--- src/rtl/mips_mc_ctrl_ext.sv ---
// Multicycle MIPS control FSM with memory wait handshake, PC enable logic and retired-instruction counter.
// Define MIPS_MC_CTRL_DFT_EN to expose the state register on DFT_state (tied to 0 otherwise).
module mips_mc_ctrl_ext #(
  parameter int BIT_SEL   = 3,
  parameter int CNT_WIDTH = 16,
  parameter int STATE_W   = 4
) (
  input  logic                 clk,
  input  logic                 rst,
  input  logic [5:0]           Op,
  input  logic [5:0]           Funct,
  input  logic                 Zero,
  input  logic                 mem_ready,
  output logic                 IorD,
  output logic                 MemWrite,
  output logic                 IRWrite,
  output logic                 RegWrite,
  output logic                 RegDst,
  output logic                 MemtoReg,
  output logic [1:0]           ALUSrcA,
  output logic [1:0]           ALUSrcB,
  output logic                 ImmZext,
  output logic [1:0]           PCSrc,
  output logic [BIT_SEL:0]     ALUControl,
  output logic                 PCEn,
  output logic                 illegal_op,
  output logic [CNT_WIDTH-1:0] retired,
  output logic [STATE_W-1:0]   DFT_state
);

  localparam logic [STATE_W-1:0] S_FETCH    = STATE_W'(0);
  localparam logic [STATE_W-1:0] S_DECODE   = STATE_W'(1);
  localparam logic [STATE_W-1:0] S_MEMADR   = STATE_W'(2);
  localparam logic [STATE_W-1:0] S_MEMRD    = STATE_W'(3);
  localparam logic [STATE_W-1:0] S_MEMWB    = STATE_W'(4);
  localparam logic [STATE_W-1:0] S_MEMWR    = STATE_W'(5);
  localparam logic [STATE_W-1:0] S_RTYPE_EX = STATE_W'(6);
  localparam logic [STATE_W-1:0] S_SHIFT_EX = STATE_W'(7);
  localparam logic [STATE_W-1:0] S_ALU_WB   = STATE_W'(8);
  localparam logic [STATE_W-1:0] S_IMM_EX   = STATE_W'(9);
  localparam logic [STATE_W-1:0] S_IMM_WB   = STATE_W'(10);
  localparam logic [STATE_W-1:0] S_BRANCH   = STATE_W'(11);
  localparam logic [STATE_W-1:0] S_JUMP     = STATE_W'(12);

  localparam int AW = BIT_SEL + 1;
  localparam logic [BIT_SEL:0] ALU_AND = AW'(4'b0000);
  localparam logic [BIT_SEL:0] ALU_OR  = AW'(4'b0001);
  localparam logic [BIT_SEL:0] ALU_ADD = AW'(4'b0010);
  localparam logic [BIT_SEL:0] ALU_SUB = AW'(4'b0110);
  localparam logic [BIT_SEL:0] ALU_SLT = AW'(4'b0111);
  localparam logic [BIT_SEL:0] ALU_SLL = AW'(4'b1000);
  localparam logic [BIT_SEL:0] ALU_SRL = AW'(4'b1001);
  localparam logic [BIT_SEL:0] ALU_NOR = AW'(4'b1100);

  logic [STATE_W-1:0] state, next_state;
  logic [STATE_W-1:0] dec_next;
  logic [BIT_SEL:0]   dec_alu, ex_alu;
  logic               dec_zext, dec_ok;
  logic               is_sw, is_bne, ex_zext;
  logic               retire;

  // Opcode/funct decode, only consumed while in DECODE.
  always_comb begin
    // NOTE: every variable gets a default before the case so no path leaves it unassigned (no latch).
    dec_next = S_FETCH;
    dec_alu  = ALU_ADD;
    dec_zext = 1'b0;
    dec_ok   = 1'b1;
    unique case (Op)
      6'b100011, 6'b101011: dec_next = S_MEMADR;
      6'b000000: begin
        dec_next = S_RTYPE_EX;
        case (Funct)
          6'b100000: dec_alu = ALU_ADD;
          6'b100010: dec_alu = ALU_SUB;
          6'b100100: dec_alu = ALU_AND;
          6'b100101: dec_alu = ALU_OR;
          6'b100111: dec_alu = ALU_NOR;
          6'b101010: dec_alu = ALU_SLT;
          6'b000000: begin dec_alu = ALU_SLL; dec_next = S_SHIFT_EX; end
          6'b000010: begin dec_alu = ALU_SRL; dec_next = S_SHIFT_EX; end
          default:   begin dec_ok = 1'b0; dec_next = S_FETCH; end
        endcase
      end
      6'b000100, 6'b000101: dec_next = S_BRANCH;
      6'b001000: dec_next = S_IMM_EX;
      6'b001100: begin dec_next = S_IMM_EX; dec_alu = ALU_AND; dec_zext = 1'b1; end
      6'b001101: begin dec_next = S_IMM_EX; dec_alu = ALU_OR;  dec_zext = 1'b1; end
      6'b000010: dec_next = S_JUMP;
      default:   dec_ok = 1'b0;
    endcase
  end

  always_comb begin
    next_state = S_FETCH;
    case (state)
      S_FETCH:    next_state = mem_ready ? S_DECODE : S_FETCH;
      S_DECODE:   next_state = dec_next;
      S_MEMADR:   next_state = is_sw ? S_MEMWR : S_MEMRD;
      S_MEMRD:    next_state = mem_ready ? S_MEMWB : S_MEMRD;
      S_MEMWR:    next_state = mem_ready ? S_FETCH : S_MEMWR;
      S_RTYPE_EX: next_state = S_ALU_WB;
      S_SHIFT_EX: next_state = S_ALU_WB;
      S_IMM_EX:   next_state = S_IMM_WB;
      default:    next_state = S_FETCH;
    endcase
  end

  assign retire = (state == S_MEMWB) || (state == S_ALU_WB) || (state == S_IMM_WB) ||
                  (state == S_BRANCH) || (state == S_JUMP) || ((state == S_MEMWR) && mem_ready);

  always_ff @(posedge clk or negedge rst) begin
    if (!rst) begin
      state   <= S_FETCH;
      retired <= '0;
      is_sw   <= 1'b0;
      is_bne  <= 1'b0;
      ex_alu  <= ALU_AND;
      ex_zext <= 1'b0;
    end else begin
      // NOTE: non-blocking assignments so every flop samples pre-edge values.
      state <= next_state;
      if (retire) retired <= retired + 1'b1;
      // Latch the op class so execute states ignore later IR/bus changes.
      if (state == S_DECODE) begin
        is_sw   <= (Op == 6'b101011);
        is_bne  <= (Op == 6'b000101);
        ex_alu  <= dec_alu;
        ex_zext <= dec_zext;
      end
    end
  end

  always_comb begin
    IorD       = 1'b0;
    MemWrite   = 1'b0;
    IRWrite    = 1'b0;
    RegWrite   = 1'b0;
    RegDst     = 1'b0;
    MemtoReg   = 1'b0;
    ALUSrcA    = 2'b00;
    ALUSrcB    = 2'b00;
    ImmZext    = 1'b0;
    PCSrc      = 2'b00;
    ALUControl = ALU_AND;
    PCEn       = 1'b0;
    case (state)
      S_FETCH:    begin ALUSrcB = 2'b01; ALUControl = ALU_ADD; IRWrite = mem_ready; PCEn = mem_ready; end
      S_DECODE:   begin ALUSrcB = 2'b11; ALUControl = ALU_ADD; end
      S_MEMADR:   begin ALUSrcA = 2'b01; ALUSrcB = 2'b10; ALUControl = ALU_ADD; end
      S_MEMRD:    IorD = 1'b1;
      S_MEMWB:    begin MemtoReg = 1'b1; RegWrite = 1'b1; end
      S_MEMWR:    begin IorD = 1'b1; MemWrite = mem_ready; end
      S_RTYPE_EX: begin ALUSrcA = 2'b01; ALUControl = ex_alu; end
      S_SHIFT_EX: begin ALUSrcA = 2'b10; ALUControl = ex_alu; end
      S_ALU_WB:   begin RegDst = 1'b1; RegWrite = 1'b1; end
      S_IMM_EX:   begin ALUSrcA = 2'b01; ALUSrcB = 2'b10; ALUControl = ex_alu; ImmZext = ex_zext; end
      S_IMM_WB:   RegWrite = 1'b1;
      S_BRANCH:   begin ALUSrcA = 2'b01; ALUControl = ALU_SUB; PCSrc = 2'b01; PCEn = is_bne ? ~Zero : Zero; end
      S_JUMP:     begin PCSrc = 2'b10; PCEn = 1'b1; end
      default:    ;
    endcase
    // Strobes are blocked combinationally while reset is held, even within the reset cycle.
    if (!rst) begin
      IRWrite  = 1'b0;
      PCEn     = 1'b0;
      MemWrite = 1'b0;
      RegWrite = 1'b0;
    end
  end

  assign illegal_op = (state == S_DECODE) && !dec_ok;

`ifdef MIPS_MC_CTRL_DFT_EN
  assign DFT_state = state;
`else
  assign DFT_state = '0;
`endif

endmodule

--- config.mk ---
export PLATFORM = asap7
export DESIGN_NAME = mips_mc_ctrl_ext
export DESIGN_NICKNAME = d
export VERILOG_FILES = /design/src/rtl/mips_mc_ctrl_ext.sv
export SDC_FILE = /design/constraint.sdc
export NUM_CORES = 1
export LEC_CHECK = 0
export BUFFER_PORTS_ARGS = -buffer_cell BUFx2_ASAP7_75t_R
export CORE_MARGIN = 2.5
export CORE_UTILIZATION = 45
export CORNER = TC
export CTS_CLUSTER_SIZE = 14
export DETAILED_ROUTE_END_ITERATION = 10
export GPL_TIMING_DRIVEN = 0
export PLACE_DENSITY_LB_ADDON = 0.05
export SYNTH_ARGS = -nofsm -noshare
export SYNTH_HDL_FRONTEND = slang
export SYNTH_SLANG_ARGS = --single-unit
export TNS_END_PERCENT = 30
--- constraint.sdc ---
# times in ps, capacitances in fF
create_clock -name clk -period 250 [get_ports clk]
set_input_delay 50 -clock clk [delete_from_list [all_inputs] [get_ports clk]]
set_output_delay 50 -clock clk [all_outputs]
set_load 0.5 [all_outputs]
==> impl_metrics.py, run 1 <==
metrics = {
    "worst_setup_path": {
        "end_kind": "output pin",
        "critical_path.cell_chain": "INVx2, AND2x4, AND3x1, AO21x1, OA21x2, BUFx3",
        "cp.arrival_ps": 263,
        "critPathLaunchType": "flip-flop",
        "crit_fanout": 4,
        "slowest_delay_ps": 87,
        "crit_type": "flip-flop to output pin",
        "crit_required_ps": 200,
        "crit_slowest_cell": "DFFASRHQNx1",
    },
    "layout": {
        "final_cell_mix": "43 x BUFx2, 30 x BUFx3, 28 x INVx1, 27 x DFFASRHQNx1, 27 x TIEHIx1",
        "design_area_um2": 37.5,
        "final_util": 0.637,
        "fin_nets": 333,
        "layout_commonest_cell": "BUFx2",
        "area_growth_syn_to_layout_pct": 35.2,
        "fill_cells": 367,
        "drive_gt1_frac": 0.411,
        "antennaDiodeCount": 0,
    },
    "drt": {
        "ant_nets": 0,
        "drcViolationCount": 0,
        "routed_wl_um": 642,
        "dr.pass1.iters": 4,
        "routed-via-count": 2280,
        "route.layer.m2.wl_um": 236,
        "detail_route.iter0.violations": 51,
        "wl_m4_um": 69,
        "post_drt_wl_per_cell_um": 1.73,
        "vias_per_cell": 6.13,
        "m3_length_um": 316,
    },
    "power_and_ir_drop": {
        "ir_drop_uv": 4050,
        "leakage_nw": 34.0,
        "power_density_nw_per_um2": 17500,
    },
    "place": {
        "port_buffers": 49,
        "gp_congestion": 0.565,
        "hpwl_um": 507,
        "post-place-ws_ps": -39.0,
        "place_area_um2": 34.2,
    },
    "sta": {
        "skew_ps": 3.77,
        "timing.final.hold_violations": 0,
        "period_needed_ps": 313,
        "tns_ps": -1339,
        "layout_setup_ws_ps": -63.2,
        "drv_slew": 0,
        "relSlewSlack": 0.570,
        "hold_slack_ps": 9.98,
        "clock.fmax_ghz": 3.19,
        "setup_violations": 33,
        "rsz0062_at_grt": "true",
        "min_period_over_period": 1.25,
        "tightest_slew_ps": 138,
    },
    "cts": {
        "clock_sinks": 27,
        "holdBufCountCts": 0,
        "cts.path.max_buffers": 2,
        "cts_tree": "built",
        "htree_levels": 1,
        "cts_buffers": 3,
        "root_buffer": "BUFx2",
        "clk_pin_slew_ps": 48,
        "insertion_delay_ps": 53,
    },
    "synthesis": {
        "syn_area_um2": 27.7,
        "yosys_warnings": 1,
        "synth_cells": 214,
        "ys_async_sr_fraction": 1.00,
        "synth_area_per_cell_um2": 0.129,
        "synth_cell_type_count": 34,
        "ys_seq_area_frac": 0.369,
        "ys_ff_latch": 27,
        "ys.flop_type": "DFFASRHQNx1",
    },
    "flow_run": {
        "drv_cap": 0,
    },
    "grt": {
        "grt_usage": 0.0463,
        "grt_pass1_vias": 2092,
        "grt_max_degree": 32,
        "grt_pass1_wl_um": 1010,
        "grt_overflow": 0,
    },
    "run_status": {
        "status": "complete, but fails checks",
        "violations": "setup timing",
    },
    "floorplan": {
        "pin_count": 55,
        "die_area_um2": 165,
        "die_x_um": 12.8,
        "coreArea_um2": 58.8,
        "dieHeight_um": 12.8,
        "rows": 28,
        "start_util": 0.471,
    },
    "worst_hold_path": {
        "hold_class": "input pin to asynchronous set/reset pin",
    },
}
per-layer routing:
layer / global-route usage / part of all wire / up-vias
M7: 0 / 0 / -
M6: 0 / 0 / 0
M5: 0.0118 / 0.031 / 0
M4: 0.0217 / 0.11 / 33
M3: 0.0943 / 0.49 / 127
M2: 0.0968 / 0.37 / 1217
M1: - / - / 903
Yosys cell counts (2+ instances only):
| library cell | number | area, um^2 |
|---|---|---|
| INVx1 | 30 | 1.31 |
| DFFASRHQNx1 | 27 | 10.2 |
| AO21x1 | 17 | 1.49 |
| OR4x1 | 16 | 1.63 |
| AND3x1 | 15 | 1.31 |
| OR3x1 | 13 | 1.14 |
| AND2x2 | 11 | 0.962 |
| OAI21x1 | 11 | 1.28 |
| BUFx2 | 9 | 0.656 |
| OA21x2 | 8 | 0.816 |
| XNOR2x2 | 8 | 1.28 |
| NAND2x1 | 7 | 0.612 |
| NOR2x1 | 5 | 0.437 |
| OR5x1 | 5 | 0.583 |
| XNOR2x1 | 5 | 0.875 |
| OR2x2 | 4 | 0.350 |
| AND4x1 | 3 | 0.306 |
| AOI21x1 | 2 | 0.233 |
| INVx2 | 2 | 0.117 |
| NOR3x1 | 2 | 0.321 |
worst max-delay path, delay by kind of cell (launching register included):
kind	cells	cell delay, ps
buffers and inverters	2	36
AO/OA/AOI/OAI	2	38
AND/OR/NAND/NOR	2	48
flip-flops	1	87
repair_timing:
item                                   CTS  global route
setup endpoints to repair               40            35
gates cloned                             0             1
pin swaps                               16             8
endpoints found under the hold margin    0             0
resized for setup                       31            10
setup buffers                           12             7
power breakdown:
part | internal [mW] | switching [mW] | leakage [nW] | total [mW]
clock | 0.0155 | 0.0428 | 0.358 | 0.0583
sequential | 0.156 | 0.0328 | 4.76 | 0.189
combinational | 0.229 | 0.179 | 28.8 | 0.409
total | 0.401 | 0.255 | 34.0 | 0.656
registers in the layout (all words and copies together) (netlist names):
name,cells
state,4
retired,16
is_sw,1
is_bne,1
ex_alu,4
ex_zext,1
stage by stage:
| stage | std cells | power (mW) |
|---|---|---|
| finish | 372 | 0.656 |
| detailed placement | 348 | 0.509 |
| global route | 372 | 0.685 |
| CTS | 364 | 0.626 |
| global placement | 348 | 0.507 |
| floorplan | 243 | 0.424 |
worst paths after layout:
check / from / slack (ps) / cells after the start / to
min reg2reg: is_sw$_DFFE_PN0P_ / 53 / 1 / is_sw$_DFFE_PN0P_
max in group asynchronous: rst / 208 / 1 / ex_zext$_DFFE_PN0P_
min: rst / 10 / 1 / is_bne$_DFFE_PN0P_
max: state[2]$_DFF_PN0_ / -63 / 6 / PCEn
min in group clk: Funct[3] / 17 / 3 / ex_alu[3]$_DFFE_PN0P_
max reg2reg: state[2]$_DFF_PN0_ / -46 / 7 / retired[9]$_DFFE_PN0P_
kinds of logic after synthesis:
| group | share of synthesized area |
|---|---|
| AO/OA/AOI/OAI | 0.174 |
| XOR/XNOR | 0.0837 |
| buffers and inverters | 0.0837 |
| flip-flops | 0.369 |
| other | 0.00316 |
| AND/OR/NAND/NOR | 0.286 |
cell type report:
type | count | area [um^2] | area share
inverters | 32 | 1.46 | 0.0389
well taps | 56 | 1.63 | 0.0436
multi-input cells | 142 | 15.4 | 0.412
clock inverters | 1 | 0.117 | 0.00311
clock buffers | 3 | 0.219 | 0.00584
tie cells | 31 | 1.36 | 0.0362
flip-flops and latches | 27 | 10.2 | 0.273
plain buffers | 11 | 1.24 | 0.0331
repair buffers | 69 | 5.76 | 0.154
(Power assumes the default switching activity.)
==> run 2, diff against run 1 <==
- SETUP_SLACK_MARGIN: default -> 10.0
==> run 2 against run 1 <==
Effect of this change: sequential power up 2%; largest power group unchanged; utilization up 0.47 points; largest cell class unchanged; critical path type unchanged; clock skew up 3.2 ps; non-clock buffer count unchanged; the flow still finishes with violations (setup timing).
==> impl_metrics.py, run 2 (synthesis results as in run 1) <==
metrics = {
    "run_status": {
        "status": "complete, but fails checks",
        "violations": "setup timing",
    },
    "cts": {
        "cts_buffers": 3,
        "htree_levels": 1,
        "clk_pin_slew_ps": 48,
        "cts_tree": "built",
        "root_buffer": "BUFx2",
        "clock_sinks": 27,
        "insertion_delay_ps": 55,
        "cts.path.max_buffers": 2,
    },
    "worst_setup_path": {
        "path_common_cell": "BUFx3",
        "critical_path.cell_chain": "BUFx3, AND2x4, AND3x4, AND4x1, BUFx3",
        "crit_slowest_cell": "DFFASRHQNx1",
        "r2r-start": "state[0]$_DFF_PN0_",
        "cp.arrival_ps": 268,
        "worstSetupEndpoint": "illegal_op",
        "crit_fanout": 6,
        "rr_endpoint": "retired[9]$_DFFE_PN0P_",
        "end_kind": "output pin",
        "ff2ff_path_depth": 7,
        "slowest_delay_ps": 88,
        "crit_required_ps": 200,
        "r2r_slack_ps": -54,
        "crit_cells": 5,
        "cpLargestDelayFamily": "flip-flops",
        "crit_type": "flip-flop to output pin",
        "crit_start": "state[2]$_DFF_PN0_",
        "cp_num_buf_inv": 2,
        "critPathLaunchType": "flip-flop",
    },
    "sta": {
        "tightest_slew_ps": 137,
        "layout_setup_ws_ps": -68.1,
        "rsz0062_at_grt": "true",
        "timing.final.hold_violations": 0,
        "hold_slack_ps": 10.3,
        "min_period_over_period": 1.27,
        "relSlewSlack": 0.573,
        "tns_ps": -1542,
        "drv_slew": 0,
        "setup_violations": 35,
        "period_needed_ps": 318,
        "skew_ps": 7.02,
        "clock.fmax_ghz": 3.14,
    },
    "power_and_ir_drop": {
        "ir_drop_uv": 3810,
        "power.total_uw": 657,
        "leakage_nw": 34.4,
        "power_density_nw_per_um2": 17400,
    },
    "drt": {
        "dr.pass1.iters": 4,
        "routed_wl_um": 645,
        "routed-via-count": 2239,
        "ant_nets": 0,
        "post_drt_wl_per_cell_um": 1.73,
        "drcViolationCount": 0,
        "vias_per_cell": 6.02,
        "detail_route.iter0.violations": 70,
    },
    "floorplan": {
        "rows": 28,
        "die_x_um": 12.8,
        "dieHeight_um": 12.8,
        "start_util": 0.471,
        "coreArea_um2": 58.8,
        "pin_count": 55,
        "die_area_um2": 165,
    },
    "layout": {
        "largest_reg_flops": 16,
        "area_growth_syn_to_layout_pct": 36.2,
        "fin_nets": 333,
        "final_cell_mix": "38 x BUFx3, 37 x BUFx2, 28 x INVx1, 27 x DFFASRHQNx1, 27 x TIEHIx1",
        "layout_commonest_cell": "BUFx3",
        "antennaDiodeCount": 0,
        "drive_gt1_frac": 0.418,
        "design_area_um2": 37.7,
        "top_regs": "retired (16), ex_alu (4), state (4)",
        "final_cells": 372,
        "largest_register": "retired",
    },
    "grt": {
        "grt_max_degree": 32,
        "grt_pass1_vias": 2070,
        "grt_usage": 0.0465,
        "grt_overflow": 0,
        "grt_pass1_wl_um": 1010,
    },
    "place": {
        "dp.cells": 348,
        "hpwl_um": 501,
        "place_area_um2": 34.2,
        "port_buffers": 49,
        "gp_congestion": 0.562,
    },
    "flow_run": {
        "drv_cap": 0,
    },
    "worst_hold_path": {
        "hold_class": "input pin to asynchronous set/reset pin",
    },
}
run 2: changes by cell type in the layout (fill, tap and decap cells not counted):
| cell | previous run | this run |
|---|---|---|
| AO22x2 | 0 | 1 |
| AND2x2 | 9 | 7 |
| AO22x1 | 1 | 0 |
| AND2x4 | 2 | 4 |
| BUFx3 | 30 | 38 |
| AND5x2 | 0 | 1 |
| BUFx2 | 43 | 37 |
| BUFx6f | 10 | 8 |
| AND5x1 | 1 | 0 |
run 2: final cells by class:
type	count	area, um^2
Sequential cell	27	10.2
Clock buffer	3	0.219
Timing Repair Buffer	69	5.73
Fill cell	339	21.1
Buffer	11	1.24
Multi-Input combinational cell	142	15.7
Tap cell	56	1.63
Tie cell	31	1.36
Clock inverter	1	0.117
Inverter	32	1.46
run 2: routing by layer:
layer | GRT usage | vias to the layer above | wire (um)
M6 | 0 | 0 | 0
M3 | 0.0925 | 128 | 311
M4 | 0.0219 | 35 | 76
M7 | 0 | - | 0
M5 | 0.0137 | 0 | 27
M2 | 0.0979 | 1171 | 229
M1 | - | 905 | -
run 2: worst min-delay path by stage:
| stage | slack, ps | startpoint | endpoint | cells after the start |
|---|---|---|---|---|
| after floorplan | 29 | rst | ex_alu[0]$_DFFE_PN0P_ | 0 |
| after global placement | 55 | is_sw$_DFFE_PN0P_ | is_sw$_DFFE_PN0P_ | 1 |
| after detailed placement | 56 | is_sw$_DFFE_PN0P_ | is_sw$_DFFE_PN0P_ | 1 |
| after CTS | 10 | rst | retired[0]$_DFFE_PN0P_ | 1 |
| after global routing | 12 | rst | state[0]$_DFF_PN0_ | 1 |
| final | 10 | rst | state[0]$_DFF_PN0_ | 1 |
run 2: power by group:
part	total (mW)	switching [mW]	internal (mW)
combinational	0.406	0.176	0.230
sequential	0.193	0.0367	0.156
clock	0.0579	0.0424	0.0155
total	0.657	0.255	0.401
run 2: through the flow:
| step | utilization | worst slack (ps) |
|---|---|---|
| floorplan | - | -20.0 |
| global placement | 0.581 | -38.2 |
| detailed placement | 0.581 | -39.1 |
| CTS | 0.628 | -64.3 |
| global route | 0.642 | -75.4 |
| finish | 0.642 | -68.1 |
run 2: repair_timing:
item	in CTS	in global routing
cloned	0	0
pin swaps	22	10
endpoints found under the setup margin	43	47
setup buffers	16	4
hold buffers	0	0
resized for setup	34	13
